===== src/rtl/neo_pkg.sv =====
// Shared types and helpers for the nonlinear energy operator engine.
package neo_pkg;

  typedef enum logic [1:0] {
    IDLE  = 2'd0,
    FETCH = 2'd1,
    DRAIN = 2'd2,
    DONE  = 2'd3
  } neo_state_t;

  function automatic int psi_width(input int n);
    return 2 * n + 1;
  endfunction

endpackage


===== src/rtl/neo_mac.sv =====
// Two-stage registered datapath: stage 1 forms x1*x1 and x0*x2, stage 2 subtracts them.
module neo_mac
  import neo_pkg::*;
#(
  parameter int N     = 16,
  parameter int PSI_W = psi_width(N)
) (
  input  logic                    i_clk,
  input  logic                    i_rst_n,
  input  logic signed [N-1:0]     i_x0,
  input  logic signed [N-1:0]     i_x1,
  input  logic signed [N-1:0]     i_x2,
  input  logic                    i_valid,
  output logic signed [PSI_W-1:0] o_psi,
  output logic                    o_valid,
  output logic                    o_s1_valid
);

  logic signed [2*N-1:0]   r_sq;
  logic signed [2*N-1:0]   r_cr;
  logic                    r_v1;
  logic signed [PSI_W-1:0] r_psi;
  logic                    r_v2;
  logic signed [2*N-1:0]   w_sq;
  logic signed [2*N-1:0]   w_cr;
  logic signed [PSI_W-1:0] w_diff;

  // Sign-extended operands keep both products exact; the extra psi bit absorbs the subtraction.
  assign w_sq   = (2*N)'(i_x1) * (2*N)'(i_x1);
  assign w_cr   = (2*N)'(i_x0) * (2*N)'(i_x2);
  assign w_diff = PSI_W'(r_sq) - PSI_W'(r_cr);

  // Pipeline registers; data only advances alongside its valid so psi holds after a sweep.
  always_ff @(posedge i_clk or negedge i_rst_n) begin
    if (!i_rst_n) begin
      r_sq  <= '0;
      r_cr  <= '0;
      r_v1  <= 1'b0;
      r_psi <= '0;
      r_v2  <= 1'b0;
    end else begin
      r_v1 <= i_valid;
      r_v2 <= r_v1;
      if (i_valid) begin
        r_sq <= w_sq;
        r_cr <= w_cr;
      end
      if (r_v1) begin
        r_psi <= w_diff;
      end
    end
  end

  assign o_psi      = r_psi;
  assign o_valid    = r_v2;
  assign o_s1_valid = r_v1;

endmodule


===== src/rtl/neo_engine.sv =====
// Sweeps sample memory, forms the NEO psi[n] over a 3-sample window and counts threshold crossings.
module neo_engine
  import neo_pkg::*;
#(
  parameter int N     = 16,
  parameter int M     = 16,
  parameter int AW    = $clog2(M) + 1,
  parameter int PSI_W = psi_width(N)
) (
  input  logic                    Clk,
  input  logic                    reset,
  input  logic                    start,
  input  logic signed [PSI_W-1:0] thresh,
  output logic [AW-1:0]           raddr,
  input  logic signed [N-1:0]     rdata,
  output logic signed [PSI_W-1:0] psi,
  output logic                    psi_valid,
  output logic                    spike,
  output logic [AW-1:0]           spike_cnt,
  output logic                    busy,
  output logic                    done
);

  localparam logic [AW-1:0] LAST_ADDR = AW'(M - 1);

  neo_state_t              r_state;
  neo_state_t              w_next;
  logic [AW-1:0]           r_raddr;
  logic                    r_rvalid;
  logic signed [N-1:0]     r_x0;
  logic signed [N-1:0]     r_x1;
  logic signed [N-1:0]     r_x2;
  logic [1:0]              r_fill;
  logic                    r_win_vld;
  logic signed [PSI_W-1:0] r_thresh;
  logic [AW-1:0]           r_cnt;
  logic                    r_busy;
  logic                    r_done;
  logic                    w_start;
  logic signed [PSI_W-1:0] w_psi;
  logic                    w_psi_valid;
  logic                    w_s1_valid;
  logic                    w_spike;

  assign w_start = (r_state == IDLE) && start;

  // Next-state logic; DRAIN ends on the final result, when stage 1 has nothing behind it.
  always_comb begin
    w_next = r_state;
    case (r_state)
      IDLE:    if (start) w_next = FETCH; else w_next = IDLE;
      FETCH:   if (r_raddr == LAST_ADDR) w_next = DRAIN; else w_next = FETCH;
      DRAIN:   if (w_psi_valid && !w_s1_valid) w_next = DONE; else w_next = DRAIN;
      DONE:    w_next = IDLE;
      default: w_next = IDLE;
    endcase
  end

  always_ff @(posedge Clk or negedge reset) begin
    if (!reset) begin
      r_state  <= IDLE;
      r_busy   <= 1'b0;
      r_done   <= 1'b0;
      r_raddr  <= '0;
      r_rvalid <= 1'b0;
      r_thresh <= '0;
    end else begin
      r_state  <= w_next;
      r_busy   <= (w_next == FETCH) || (w_next == DRAIN);
      r_done   <= (w_next == DONE);
      // rdata carries a fetched sample the cycle after each FETCH address.
      r_rvalid <= (r_state == FETCH);
      if (w_start) begin
        r_raddr  <= '0;
        r_thresh <= thresh;
      end else if ((r_state == FETCH) && (r_raddr != LAST_ADDR)) begin
        r_raddr <= r_raddr + AW'(1);
      end
    end
  end

  // Sample window; the window is complete once three samples have shifted in.
  always_ff @(posedge Clk or negedge reset) begin
    if (!reset) begin
      r_x0      <= '0;
      r_x1      <= '0;
      r_x2      <= '0;
      r_fill    <= 2'd0;
      r_win_vld <= 1'b0;
    end else begin
      if (w_start) begin
        r_fill <= 2'd0;
      end else if (r_rvalid) begin
        r_fill <= (r_fill == 2'd2) ? 2'd2 : r_fill + 2'd1;
      end
      r_win_vld <= r_rvalid && (r_fill == 2'd2);
      if (r_rvalid) begin
        r_x2 <= rdata;
        r_x1 <= r_x2;
        r_x0 <= r_x1;
      end
    end
  end

  neo_mac #(
    .N     (N),
    .PSI_W (PSI_W)
  ) u_mac (
    .i_clk      (Clk),
    .i_rst_n    (reset),
    .i_x0       (r_x0),
    .i_x1       (r_x1),
    .i_x2       (r_x2),
    .i_valid    (r_win_vld),
    .o_psi      (w_psi),
    .o_valid    (w_psi_valid),
    .o_s1_valid (w_s1_valid)
  );

  assign w_spike = w_psi_valid && (w_psi > r_thresh);

  always_ff @(posedge Clk or negedge reset) begin
    if (!reset) begin
      r_cnt <= '0;
    end else if (w_start) begin
      r_cnt <= '0;
    end else if (w_spike) begin
      r_cnt <= r_cnt + AW'(1);
    end
  end

  assign raddr     = r_raddr;
  assign psi       = w_psi;
  assign psi_valid = w_psi_valid;
  assign spike     = w_spike;
  assign spike_cnt = r_cnt;
  assign busy      = r_busy;
  assign done      = r_done;

endmodule


===== config.mk =====
export PLATFORM = ihp-sg13g2
export DESIGN_NAME = neo_engine
export DESIGN_NICKNAME = d
export VERILOG_FILES = /design/src/rtl/neo_pkg.sv /design/src/rtl/neo_mac.sv /design/src/rtl/neo_engine.sv
export SDC_FILE = /design/constraint.sdc
export NUM_CORES = 2
export LEC_CHECK = 0
export BUFFER_PORTS_ARGS = -buffer_cell sg13g2_buf_4
export CAP_MARGIN = 20
export CORE_ASPECT_RATIO = 2
export CORE_MARGIN = 20
export CORE_UTILIZATION = 30
export CTS_CLUSTER_DIAMETER = 60
export CTS_CLUSTER_SIZE = 7
export DETAILED_ROUTE_END_ITERATION = 10
export PLACE_DENSITY = 0.49
export SETUP_SLACK_MARGIN = 0.15
export SYNTH_ARGS = -nofsm -noshare
export SYNTH_HDL_FRONTEND = slang
export SYNTH_SLANG_ARGS = --single-unit
export TNS_END_PERCENT = 1

===== constraint.sdc =====
create_clock -name Clk -period 3.6 [get_ports Clk]
set_input_delay 0.72 -clock Clk [delete_from_list [all_inputs] [get_ports Clk]]
set_output_delay 0.72 -clock Clk [all_outputs]
set_load 0.005 [all_outputs]

==> qor.txt <==
number of distinct standard cells referenced by the synthesized netlist - 36
Worst R2R Path Depth - 40
iteration-0 DRC count of the detailed router - 2,709
depth of the worst hold-timing path - 1
register area share after synthesis - 15.7%
post-CTS clock slew at the launch and capture registers of the worst setup and hold paths - 0.02 ns
instance count of the mapped netlist - 5,305
Die Footprint - 244,000 µm²
CP startpoint kind - register
number of vias in the routed layout - 40,119
max-fanout violation count - 1
Placed Instance Area - 74,700 µm²
vias in the first global route - 36,506
master of the slowest instance on the critical path - sg13g2_dfrbpq_2
FF+latch count, synth - 196
Worst path max stage delay - 0.25 ns
routed wirelength normalized by instance count - 24.0 µm
Total Routing Usage GR - 8.89%
initial standard-cell utilization of the core - 30.2%
origin of the critical flop-to-flop path - r_x2[5]$_DFFE_PN0P_
largest net degree at the start of global routing - 17
H-tree levels - 5
Inserted Diodes - 0
end of the worst register-to-register path - u_mac.r_cr[15]$_DFFE_PN0P_
overflow left after global routing - 0
fraction of final layout cells sized beyond drive strength 1 - 8.32%
DRT Pass-1 Iters - 5
Total Wirelength - 169,000 µm
CTS Buffer Depth - 3
upper clock frequency limit - 220 MHz
Post-Synthesis Net Count - 5,357
total number of clock tree sinks - 196
antenna violations before repair - 1
unrepaired setup endpoints after global routing - yes
worst-case clock skew - 0.0218 ns
critical path peak fanout - 6
worst-case register-to-register setup slack - -0.94 ns
Boundary Pins - 99
critical path arrival - 4.76 ns
max-cap viol count - 0
total of warnings raised by yosys - 1
Port Buf Inserts - 98
Setup Viol. Count Final - 31
main flop type after synthesis - sg13g2_dfrbpq_1
Final #Nets - 7,102
fill cell total of the finished layout - 13,702
max-slew violations - 0
synthesized area divided by synthesized cell count - 11.5 µm²
Required @ worst endpoint - 3.81 ns
area occupied by registers - 9630 µm²
Clock Tree Root - sg13g2_buf_16
post-layout worst setup margin - -0.941 ns
critical path capture point type - register
Placeable Area - 203,000 µm²
Hold Vio Cnt, Final - 0
final cell area excluding filler cells - 77,800 µm²
startpoint of the tightest hold check path - r_fill[0]$_DFFE_PN0P_
Hold Path Class - reg2reg
height of the chip - 679 µm
most common cell after layout, fill and taps aside - sg13g2_buf_1
TritonCTS buffer count - 49
Critical Path Most Common Cell - sg13g2_buf_1
area of the multi-input gates - 46,100 µm²
Hold Buf Count CTS - 0
total number of placement rows - 168
n_taps - 0
final worst-path cycle share - 126%
Clock Latency Late Sink - 0.33 ns
weighted congestion at the end of routability-driven global placement - 0.501
Tmin final - 4.54 ns
commonest cells after routing, fill and taps aside - 1,790 x sg13g2_buf_1, 776 x sg13g2_xnor2_1, 751 x sg13g2_nand2_1
detail-routed via count per cell - 5.69
Critical Setup Path Class - reg2reg
outcome - complete, but fails checks
clock tree from TritonCTS - done
horizontal extent of the die - 359 µm
HPWL after DPL - 148,000 µm
actual slew at the worst max-slew pin - 0.368 ns
max_slew headroom - 85.3%
violated checks - max-fanout violations, negative setup slack
antenna viol nets, final - 0
number of remaining DRC errors - 0
mapped cell area - 61,200 µm²
wire length of the first global-routing pass - 253,000 µm
area added between synthesis and finish - 27.1%
end point of the worst hold path - r_win_vld$_DFF_PN0_
## logic make-up (layout without fill, tap and decap cells)
| kind of cell | Yosys count | count (layout) | share of synthesized area (%) |
|---|---|---|---|
| xor+xnor | 1050 | 1050 | 24.9 |
| flops | 196 | 196 | 15.7 |
| mux | 114 | 114 | 3.38 |
| simple gates | 2016 | 2016 | 26.9 |
| compound gates | 1219 | 1219 | 19.5 |
| buf+inv | 710 | 2457 | 9.58 |
## cells in the mapped netlist (5+ instances only)
cell	count	area, µm²
sg13g2_nor2b_1	98	889
sg13g2_buf_8	31	731
sg13g2_xor2_1	274	3980
sg13g2_or4_1	5	72.6
sg13g2_a21oi_2	6	87.1
sg13g2_inv_1	172	936
sg13g2_nor3_1	73	662
sg13g2_and2_1	128	1160
sg13g2_xnor2_1	776	11300
sg13g2_buf_2	97	880
sg13g2_a21oi_1	373	3380
sg13g2_buf_4	42	610
sg13g2_nand3_1	91	826
sg13g2_nand3b_1	17	216
sg13g2_mux2_1	114	2070
sg13g2_a22oi_1	99	1070
sg13g2_or3_1	13	165
sg13g2_nor2_1	464	3370
sg13g2_dfrbpq_1	196	9600
sg13g2_buf_1	365	2650
sg13g2_and3_1	22	279
sg13g2_nand4_1	62	675
sg13g2_nand2_2	11	120
sg13g2_o21ai_1	580	5260
sg13g2_nand2b_1	145	1320
sg13g2_a221oi_1	59	856
sg13g2_or2_1	93	844
sg13g2_nor4_1	20	218
sg13g2_a21o_1	102	1300
sg13g2_nand2_1	764	5540
## critical path: cells and delay by family (launching register included)
kind | cells | cell delay (ns)
muxes | 1 | 0.13
DFF | 1 | 0.25
and+or+nand+nor | 4 | 0.40
buffers and inverters | 21 | 1.68
AOI/OAI and AO/OA | 9 | 1.15
xor gates and xnor gates | 5 | 0.82
## cell type report
type,instances,area share [%]
flip-flops and latches,196,12.4
clock inverters,4,0.0280
multi-input cells,4399,59.2
clock buffers,49,2.86
repair buffers,2230,24.3
inverters,174,1.22
## stage by stage
stage               util [%]  setup slack, ns  hold WS, ns  setup TNS, ns  instances
finish                  38.4           -0.941        0.305         -12.55       7052
global route            38.4            -1.29        0.325         -26.18       7052
CTS                     38.2           -0.898        0.301         -13.19       7033
detailed placement      36.8            -1.17        0.301         -17.35       6946
global placement        36.8            -1.05        0.293         -15.45       6946
floorplan                  -           -0.249        0.191         -0.712       5305
## what timing repair did
item | CTS | global route
setup endpoints to repair | 41 | 45
gates resized for setup | 53 | 51
pin swaps | 57 | 58
setup buffers | 34 | 19
## how the worst max path moves through the flow
stage / from / end / slack, ns / cells past startpoint
3_3_place_gp: r_x2[5]$_DFFE_PN0P_ / u_mac.r_cr[31]$_DFFE_PN0P_ / -1.05 / 30
4_1_cts: r_x2[4]$_DFFE_PN0P_ / u_mac.r_cr[29]$_DFFE_PN0P_ / -0.90 / 34
3_5_place_dp: r_x2[5]$_DFFE_PN0P_ / u_mac.r_cr[31]$_DFFE_PN0P_ / -1.17 / 30
6_report: r_x2[5]$_DFFE_PN0P_ / u_mac.r_cr[15]$_DFFE_PN0P_ / -0.94 / 40
5_1_grt: r_x2[5]$_DFFE_PN0P_ / u_mac.r_cr[29]$_DFFE_PN0P_ / -1.29 / 33
2_1_floorplan: r_x0[5]$_DFFE_PN0P_ / u_mac.r_cr[31]$_DFFE_PN0P_ / -0.25 / 34
## registers in the layout, summed over array words and instances (netlist names)
name / flops
r_thresh: 33
u_mac.o_psi: 33
u_mac.r_cr: 32
u_mac.r_sq: 30
r_x0: 16
r_x1: 16
r_x2: 16
raddr: 5
spike_cnt: 5
r_fill: 2
r_state: 2
busy: 1
done: 1
r_rvalid: 1
r_win_vld: 1
u_mac.o_s1_valid: 1
u_mac.o_valid: 1
## metal layers
metal | routed length [µm] | vias up | GRT usage [%]
Metal1 | - | 21016 | -
Metal5 | 23 | - | 0
Metal3 | 53000 | 1428 | 10.1
Metal4 | 14900 | 10 | 1.00
Metal2 | 101000 | 17665 | 26.1
Power is left out: the tool's default activity adds up to more than one toggle a clock period on the data nets, which glitch-free logic cannot reach.
